$ cat config.mk
export PLATFORM = asap7
export DESIGN_NAME = memory_stage
export DESIGN_NICKNAME = d
export VERILOG_FILES = /design/src/rtl/memory_stage.sv
export SDC_FILE = /design/constraint.sdc
export NUM_CORES = 1
export LEC_CHECK = 0
export BUFFER_PORTS_ARGS = -buffer_cell BUFx2_ASAP7_75t_R
export CAP_MARGIN = 20
export CELL_PAD_IN_SITES_DETAIL_PLACEMENT = 0
export CELL_PAD_IN_SITES_GLOBAL_PLACEMENT = 1
export CORE_MARGIN = 1
export CORE_UTILIZATION = 35
export CORNER = BC
export DETAILED_ROUTE_END_ITERATION = 8
export PLACE_DENSITY = 0.86
export REMOVE_ABC_BUFFERS = 1
export SLEW_MARGIN = 20
export SYNTH_ARGS = -nofsm -noshare
export SYNTH_HDL_FRONTEND = slang
export SYNTH_SLANG_ARGS = --single-unit
$ cat constraint.sdc
# times in ps, capacitances in fF
create_clock -name clk -period 180 [get_ports clk]
set_clock_uncertainty 5 [all_clocks]
set_input_delay 36 -clock clk [delete_from_list [all_inputs] [get_ports clk]]
set_output_delay 36 -clock clk [all_outputs]
set_load 5 [all_outputs]
$ cat src/rtl/memory_stage.sv
// MEM pipeline stage: drives a handshaked data-memory port, stalls upstream
// while a load/store is outstanding, and fills the MEM/WB register.
module memory_stage #(
    parameter int unsigned TIMEOUT = 16
) (
    input  logic        clk,
    input  logic        reset_n,
    input  logic        in_valid,
    input  logic        branch,
    input  logic        jump,
    input  logic        MemRead,
    input  logic        MemWrite,
    input  logic        RegWrite,
    input  logic        MemtoReg,
    input  logic [31:0] add_out1,
    input  logic [31:0] alu_out,
    input  logic        aluzero_out,
    input  logic [31:0] readdata2_out,
    input  logic [4:0]  muxRegDst_out,
    output logic        stall,
    output logic        pc_src,
    output logic [31:0] pc_target,
    output logic        jump_taken,
    output logic        dmem_req,
    output logic        dmem_we,
    output logic [31:0] dmem_addr,
    output logic [31:0] dmem_wdata,
    input  logic        dmem_ack,
    input  logic [31:0] dmem_rdata,
    output logic        wb_valid,
    output logic        wb_RegWrite,
    output logic        wb_MemtoReg,
    output logic [31:0] wb_readdata,
    output logic [31:0] wb_alu,
    output logic [4:0]  wb_rd,
    output logic        mem_fault
);

    typedef enum logic {IDLE, BUSY} state_t;

    state_t      state_q, state_d;
    logic [7:0]  cnt_q, cnt_d;
    logic        dmem_req_q, dmem_req_d;
    logic        dmem_we_q, dmem_we_d;
    logic [31:0] dmem_addr_q, dmem_addr_d;
    logic [31:0] dmem_wdata_q, dmem_wdata_d;
    logic [4:0]  lat_rd_q, lat_rd_d;
    logic        lat_regwrite_q, lat_regwrite_d;
    logic        lat_memtoreg_q, lat_memtoreg_d;
    logic        wb_valid_q, wb_valid_d;
    logic        wb_regwrite_q, wb_regwrite_d;
    logic        wb_memtoreg_q, wb_memtoreg_d;
    logic [31:0] wb_readdata_q, wb_readdata_d;
    logic [31:0] wb_alu_q, wb_alu_d;
    logic [4:0]  wb_rd_q, wb_rd_d;
    logic        mem_fault_q, mem_fault_d;

    logic mem_op;
    logic aligned;
    logic issue_ok;
    logic illegal;

    // Decode of the EX/MEM slot
    always_comb begin
        mem_op   = in_valid & (MemRead ^ MemWrite);
        aligned  = (alu_out[1:0] == 2'b00);
        issue_ok = mem_op & aligned;
        illegal  = in_valid & ((MemRead & MemWrite) | (mem_op & ~aligned));
    end

    // Combinational control-flow outputs and upstream stall
    always_comb begin
        stall      = ((state_q == IDLE) & issue_ok) | ((state_q == BUSY) & ~dmem_ack);
        pc_src     = in_valid & branch & aluzero_out;
        pc_target  = add_out1;
        jump_taken = in_valid & jump;
    end

    // Next-state and MEM/WB update; an issuing memory op writes a bubble so the
    // previous WB entry is not retired twice while the access is outstanding
    always_comb begin
        state_d        = state_q;
        cnt_d          = cnt_q;
        dmem_req_d     = dmem_req_q;
        dmem_we_d      = dmem_we_q;
        dmem_addr_d    = dmem_addr_q;
        dmem_wdata_d   = dmem_wdata_q;
        lat_rd_d       = lat_rd_q;
        lat_regwrite_d = lat_regwrite_q;
        lat_memtoreg_d = lat_memtoreg_q;
        wb_valid_d     = wb_valid_q;
        wb_regwrite_d  = wb_regwrite_q;
        wb_memtoreg_d  = wb_memtoreg_q;
        wb_readdata_d  = wb_readdata_q;
        wb_alu_d       = wb_alu_q;
        wb_rd_d        = wb_rd_q;
        mem_fault_d    = 1'b0;

        case (state_q)
            IDLE: begin
                if (issue_ok) begin
                    state_d        = BUSY;
                    cnt_d          = '0;
                    dmem_req_d     = 1'b1;
                    dmem_we_d      = MemWrite;
                    dmem_addr_d    = alu_out;
                    dmem_wdata_d   = readdata2_out;
                    lat_rd_d       = muxRegDst_out;
                    lat_regwrite_d = RegWrite;
                    lat_memtoreg_d = MemtoReg;
                    wb_valid_d     = 1'b0;
                    wb_regwrite_d  = 1'b0;
                end else if (illegal) begin
                    mem_fault_d    = 1'b1;
                    wb_valid_d     = 1'b0;
                    wb_regwrite_d  = 1'b0;
                end else if (in_valid) begin
                    wb_valid_d     = 1'b1;
                    wb_alu_d       = alu_out;
                    wb_rd_d        = muxRegDst_out;
                    wb_regwrite_d  = RegWrite;
                    wb_memtoreg_d  = MemtoReg;
                end else begin
                    wb_valid_d     = 1'b0;
                    wb_regwrite_d  = 1'b0;
                end
            end
            BUSY: begin
                if (dmem_ack) begin
                    state_d       = IDLE;
                    dmem_req_d    = 1'b0;
                    dmem_we_d     = 1'b0;
                    wb_valid_d    = 1'b1;
                    wb_alu_d      = dmem_addr_q;
                    wb_rd_d       = lat_rd_q;
                    wb_regwrite_d = lat_regwrite_q;
                    wb_memtoreg_d = lat_memtoreg_q;
                    if (!dmem_we_q) begin
                        wb_readdata_d = dmem_rdata;
                    end
                end else if (cnt_q == 8'(TIMEOUT - 1)) begin
                    state_d       = IDLE;
                    dmem_req_d    = 1'b0;
                    dmem_we_d     = 1'b0;
                    mem_fault_d   = 1'b1;
                    wb_valid_d    = 1'b0;
                    wb_regwrite_d = 1'b0;
                end else begin
                    cnt_d = cnt_q + 8'd1;
                end
            end
            default: state_d = IDLE;
        endcase
    end

    // State and register bank with asynchronous active-low reset
    always_ff @(posedge clk or negedge reset_n) begin
        if (!reset_n) begin
            state_q        <= IDLE;
            cnt_q          <= '0;
            dmem_req_q     <= 1'b0;
            dmem_we_q      <= 1'b0;
            dmem_addr_q    <= '0;
            dmem_wdata_q   <= '0;
            lat_rd_q       <= '0;
            lat_regwrite_q <= 1'b0;
            lat_memtoreg_q <= 1'b0;
            wb_valid_q     <= 1'b0;
            wb_regwrite_q  <= 1'b0;
            wb_memtoreg_q  <= 1'b0;
            wb_readdata_q  <= '0;
            wb_alu_q       <= '0;
            wb_rd_q        <= '0;
            mem_fault_q    <= 1'b0;
        end else begin
            state_q        <= state_d;
            cnt_q          <= cnt_d;
            dmem_req_q     <= dmem_req_d;
            dmem_we_q      <= dmem_we_d;
            dmem_addr_q    <= dmem_addr_d;
            dmem_wdata_q   <= dmem_wdata_d;
            lat_rd_q       <= lat_rd_d;
            lat_regwrite_q <= lat_regwrite_d;
            lat_memtoreg_q <= lat_memtoreg_d;
            wb_valid_q     <= wb_valid_d;
            wb_regwrite_q  <= wb_regwrite_d;
            wb_memtoreg_q  <= wb_memtoreg_d;
            wb_readdata_q  <= wb_readdata_d;
            wb_alu_q       <= wb_alu_d;
            wb_rd_q        <= wb_rd_d;
            mem_fault_q    <= mem_fault_d;
        end
    end

    assign dmem_req    = dmem_req_q;
    assign dmem_we     = dmem_we_q;
    assign dmem_addr   = dmem_addr_q;
    assign dmem_wdata  = dmem_wdata_q;
    assign wb_valid    = wb_valid_q;
    assign wb_RegWrite = wb_regwrite_q;
    assign wb_MemtoReg = wb_memtoreg_q;
    assign wb_readdata = wb_readdata_q;
    assign wb_alu      = wb_alu_q;
    assign wb_rd       = wb_rd_q;
    assign mem_fault   = mem_fault_q;

endmodule

==> qor.txt, run 1 <==
Buffers on Ports - 253
Most used cell along the critical path - BUFx3
CP endpoint kind - register
Leading cell types by count after synthesis - DFFASRHQNx1, INVx1, AO21x1, AND2x2, BUFx2
CTS clock-pin slew for the worst setup and hold paths - 14 ps
Slew @ Worst Pin - 83.3 ps
Sequential share of power - 32.8%
Vias - 9545
Share of layout cells above drive strength 1 - 50.9%
CTS Buf Count - 17
Post-route ant nets - 0
Comb power frac - 44.9%
Avg Inst Size Synth - 0.143 um2
Switching Share - 37.1%
CP Data Required Time - 232 ps
DIE WIDTH - 19.5 um
Placed wire-length estimate - 1.97 mm
Seq/Total Area, Yosys - 54.8%
Period Utilization, post-route - 117%
Post-layout net count - 1570
Largest net degree at the start of global routing - 49
Final GP Congestion - 0.558
Largest stage delay on the critical path - 45 ps
#FFs+latches synth - 155
Aggregate routed wire length - 3.12 mm
Slowest CP cell - DFFASRHQNx1
Leak - 90.0 nW
Number of global-route vias before repair - 8619
Setup Crit Path Kind - reg2reg
Pre-CTS setup slack - -13.0 ps
# DRC - 0
CP Max Fanout - 21
Synth cell types - 32
Crit path DAT - 264 ps
First-pass DRT Iterations - 4
Clock Power Share - 22.3%
WL per Instance - 1.99 um
Fin worst setup slack - -31.3 ps
Starting Density - 35.6%
Worst min-delay path category - in2async
P&R area growth vs syn - 55.3%
Row count - 64
Pwr Density - 33700 nW/um2
Crit start category - register
Max Root-Sink Buffers - 2
I/O pins - 318
GRT Resource Usage Total - 9.12%
Fin cells - 1567
Core area - 301 um2
Post-synthesis cell count - 748
Antenna Cells - 0
Cell with the most instances after synthesis - DFFASRHQNx1
Crit. Startpoint - state_q$_DFF_PN0_
Status - finished with violations
Relative slew slack - 74.0%
Yosys warns - 1
Finished Core Util - 55.3%
Fmax - 4730 MHz
Post-Syn Area - 107 um2
H-tree levels - 4
Die height - 19.5 um
Die ar. - 380 um2
RSZ-0062 raised after global routing - yes
Synth area leader - DFFASRHQNx1
Total gr overflow - 0
Max Cap Viol - 0
Worst skew pair latency - 64 ps
Reg-to-Reg Start - state_q$_DFF_PN0_
Final worst path period need - 211 ps
Vias/cell - 6.09
Final Hold Viols - 0
Ranking of synthesized cells by area - DFFASRHQNx1, AO21x1, INVx1
Clock root buffer - BUFx4
Asr flop ratio synth - 100%
CTS tree - built
Global-route wire length before repair - 4.46 mm
Internal power - 3.53 mW
Failing checks - negative setup slack
Sink Count - 155
Switch Pwr - 2.08 mW
Top FF cell, synth - DFFASRHQNx1
Max Slew Vio Count - 0
Final setup fails - 124
Post-synth top area share - 54.8%
Placed Cells incl. Taps - 1255
Max VDD drop - 8730 uV
Crit-path cells - BUFx3, BUFx3, BUFx6f, INVx4, BUFx3, AND3x2, BUFx12f, NOR2x1, AO21x1
Fin Hold WS - 1.95 ps
DRT iter0 DRCs - 198
area by class of cell:
type | instances | area (um2)
Fill cell | 1361 | 135
Tie cell | 155 | 6.78
Clock inverter | 12 | 1.60
Multi-Input combinational cell | 375 | 36.5
Inverter | 144 | 6.34
Tap cell | 128 | 3.73
Clock buffer | 20 | 4.01
Timing Repair Buffer | 578 | 48.9
Sequential cell | 155 | 58.8
placed cells by master, fill, tap and decap left out, drive strengths merged, types with 39 or more instances in the layout:
master     instances
AND2              68
AO21             102
AOI21             39
BUF              598
DFFASRHQN        155
INV              154
NAND2             44
NOR2              44
OA211             39
TIEHI            155
registers in the layout (all words and copies together), names as in the netlist, 5 cells and up:
register	flops
wb_alu	32
wb_rd	5
lat_rd_q	5
cnt_q	8
dmem_wdata	32
dmem_addr	32
wb_readdata	32
kinds of logic after synthesis:
kind of cell	Yosys count	synth area share (%)
simple gates	174	14.6
buf+inv	217	11.3
other cells	1	0.0408
flops	155	54.8
xor+xnor	2	0.299
fa+ha+maj	1	0.122
compound gates	198	18.8
worst max-delay path, delay by kind of cell, from the launching register on:
| kind | cells | cell delay, ps |
|---|---|---|
| DFF | 1 | 45 |
| AOI/OAI and AO/OA | 1 | 17 |
| and+or+nand+nor | 2 | 43 |
| buffers and inverters | 6 | 84 |
through the flow:
| stage | power [mW] | setup TNS [ps] | instance area, um2 |
|---|---|---|---|
| 6_report | 5.61 | -2050 | 167 |
| 2_1_floorplan | 3.14 | -34912 | 108 |
| 5_1_grt | 5.77 | -2920 | 167 |
| 3_5_place_dp | 3.76 | -565 | 135 |
| 4_1_cts | 5.31 | -389 | 157 |
| 3_3_place_gp | 3.74 | -498 | 135 |
power by group through the flow:
stage	registers (mW)	clock network (mW)	logic (mW)
after global routing	1.86	1.31	2.60
final	1.84	1.25	2.52
after CTS	1.84	1.27	2.20
after floorplan	1.89	0	1.25
after detailed placement	1.89	0	1.86
after global placement	1.89	0	1.85
worst paths after layout:
path | to | slack (ps) | cells past startpoint
min in group clk | dmem_wdata[0]$_DFFE_PN0P_ | 3 | 4
min | wb_readdata[12]$_DFFE_PN0P_ | 2 | 3
max | wb_readdata[26]$_DFFE_PN0P_ | -31 | 9
min reg2reg | wb_alu[5]$_DFFE_PN0P_ | 36 | 1
max in group asynchronous | cnt_q[6]$_DFFE_PN0P_ | 137 | 3
max reg2reg | wb_readdata[26]$_DFFE_PN0P_ | -31 | 9
what timing repair did:
action                                 in CTS  in global routing
endpoints found under the hold margin     157                 20
pin swaps                                   3                 14
resized for setup                          55                124
hold buffers                              151                 20
setup endpoints to repair                  89                249
setup buffers                              51                 52
cloned                                      0                  6
per-layer routing:
layer	part of all wire [%]	track usage, %	wire length, um	vias to the layer above
M1	-	-	-	3506
M2	34	20.8	1060	5032
M3	46	16.6	1430	804
M4	15	4.60	471	163
M5	3.9	2.48	123	38
M6	1.3	1.26	40	2
M7	0	0	0	-
Power figures use the tool's default switching activity.
==> run 2: changes to the inputs <==
- CORE_UTILIZATION: 35 -> 36
- CTS_BUF_LIST: default -> BUFx8_ASAP7_75t_R
- PLACE_DENSITY: 0.86 -> 0.88
- RECOVER_POWER: default -> 50
==> run 2 against run 1 <==
Net effect:
- the flow still finishes with violations (negative setup slack)
- first-iteration DRC count decreased by 34%
- register-to-register slack better by 3 ps
- die area down 2.5%
- global-route usage is 0.31 points lower
- wire length is 11% lower
- non-clock buffer count shrank 215
==> qor.txt, run 2 (synthesis gave the netlist of run 1 again) <==
Status - finished with violations
Failing checks - negative setup slack
Final Hold Viols - 0
Largest stage delay on the critical path - 51 ps
Aggregate routed wire length - 2.79 mm
Leak - 79.6 nW
Clock root buffer - BUFx8
Vias/cell - 6.24
Max VDD drop - 11100 uV
Crit start category - register
Slew @ Worst Pin - 101 ps
Total gr overflow - 0
CP endpoint kind - register
Max Cap Viol - 0
Period Utilization, post-route - 115%
WL per Instance - 2.07 um
Pwr Density - 32400 nW/um2
CP Max Fanout - 11
Max Slew Vio Count - 0
Slowest CP cell - DFFASRHQNx1
Starting Density - 36.6%
Die height - 19.3 um
Sink Count - 155
Post-route ant nets - 0
Share of layout cells above drive strength 1 - 42.6%
Final GP Congestion - 0.551
Crit. Startpoint - state_q$_DFF_PN0_
Core area - 293 um2
Most frequent cells in the layout - BUFx2, DFFASRHQNx1, TIEHIx1
Crit path buf inv count - 4
CTS tree - built
Buffers on Ports - 253
Crit-path cells - AND2x4, BUFx6f, BUFx6f, AND3x4, BUFx6f, BUFx12f, AND2x2, AO21x1
Global-route wire length before repair - 4.12 mm
Relative slew slack - 68.4%
Commonest non-fill, non-tap cell in the layout - BUFx2
CTS clock-pin slew for the worst setup and hold paths - 15 ps
Power Total - 4.86 mW
GRT Resource Usage Total - 8.81%
DRT iter0 DRCs - 130
Reg-to-Reg Start - state_q$_DFF_PN0_
Worst R2R End - dmem_wdata[2]$_DFFE_PN0P_
Worst Setup EP - dmem_wdata[2]$_DFFE_PN0P_
Setup Crit Path Kind - reg2reg
Delay-heaviest family, CP - simple AND/OR/NAND/NOR gates
Crit path DAT - 236 ps
First-pass DRT Iterations - 4
Reg2Reg Depth - 8
RSZ-0062 raised after global routing - yes
Vias - 8422
Placed wire-length estimate - 1.99 mm
Row count - 63
Worst skew pair latency - 49 ps
Reg2reg setup slack - -28 ps
I/O pins - 318
# DRC - 0
Die ar. - 371 um2
P&R area growth vs syn - 39.8%
Largest net degree at the start of global routing - 38
Fmax - 4810 MHz
DIE WIDTH - 19.3 um
Number of global-route vias before repair - 7697
Post-layout net count - 1355
Fin Hold WS - 2.91 ps
Most used cell along the critical path - BUFx6f
CP Depth - 8
Worst min-delay path category - in2reg
Final setup fails - 111
CTS Buf Count - 17
Max Root-Sink Buffers - 2
H-tree levels - 4
CP Data Required Time - 208 ps
Fin worst setup slack - -27.8 ps
Antenna Cells - 0
Final worst path period need - 208 ps
Finished Core Util - 51.2%
## run 2: worst register-to-register path: stages, from the launching register on
cell	delay (ps)
DFFASRHQNx1	51
AND2x4	20
BUFx6f	13
BUFx6f	11
AND3x4	28
BUFx6f	19
BUFx12f	17
AND2x2	17
AO21x1	11
## run 2: metal layers
| metal | GRT usage (%) | vias up | wire (um) |
|---|---|---|---|
| M2 | 20.0 | 4537 | 994 |
| M3 | 15.8 | 627 | 1210 |
| M4 | 4.95 | 146 | 424 |
| M7 | 0 | - | 0 |
| M5 | 2.20 | 36 | 115 |
| M6 | 1.29 | 0 | 42 |
| M1 | - | 3076 | - |
## run 2: final cells by class
class                   instances  area, um2
well taps                     126       3.67
fillers                      1480        143
repair buffers                363       31.2
clock buffers                  19       3.32
flip-flops and latches        155       58.8
inverters                     144       6.31
multi-input cells             375       38.8
tie cells                     155       6.78
clock inverters                13       1.11
## run 2: power breakdown
| group | internal, mW | switching, mW | leakage [nW] |
|---|---|---|---|
| Sequential | 1.64 | 0.233 | 17.9 |
| Combinational | 0.794 | 1.15 | 58.0 |
| Clock | 0.518 | 0.528 | 3.71 |
| Total | 2.95 | 1.91 | 79.6 |
## run 2: what timing repair did
action	in CTS	in global routing
gates resized for setup	16	87
setup buffers	5	11
hold buffers	41	0
endpoints found under the setup margin	29	120
hold endpoints to repair	51	0
cloned	5	8
pin swaps	5	40
## run 2: through the flow
step	setup slack, ps	TNS [ps]	instance area [um2]	std cells
after global routing	-33.1	-2841	150	1350
after global placement	-7.27	-318	136	1252
after floorplan	-294	-34912	108	829
after CTS	-27.4	-858	144	1335
after detailed placement	-8.23	-374	136	1252
final	-27.8	-2349	150	1350
## run 2: worst min-delay path by stage
stage | slack (ps) | startpoint | to | cells after the start
final | 3 | in_valid | mem_fault$_DFF_PN0_ | 2
after global routing | 1 | in_valid | mem_fault$_DFF_PN0_ | 2
after CTS | 2 | readdata2_out[21] | dmem_wdata[21]$_DFFE_PN0P_ | 3
after detailed placement | 34 | wb_alu[29]$_DFFE_PN0P_ | wb_alu[29]$_DFFE_PN0P_ | 1
after global placement | 34 | wb_alu[21]$_DFFE_PN0P_ | wb_alu[21]$_DFFE_PN0P_ | 1
after floorplan | 14 | reset_n | cnt_q[0]$_DFFE_PN0P_ | 0
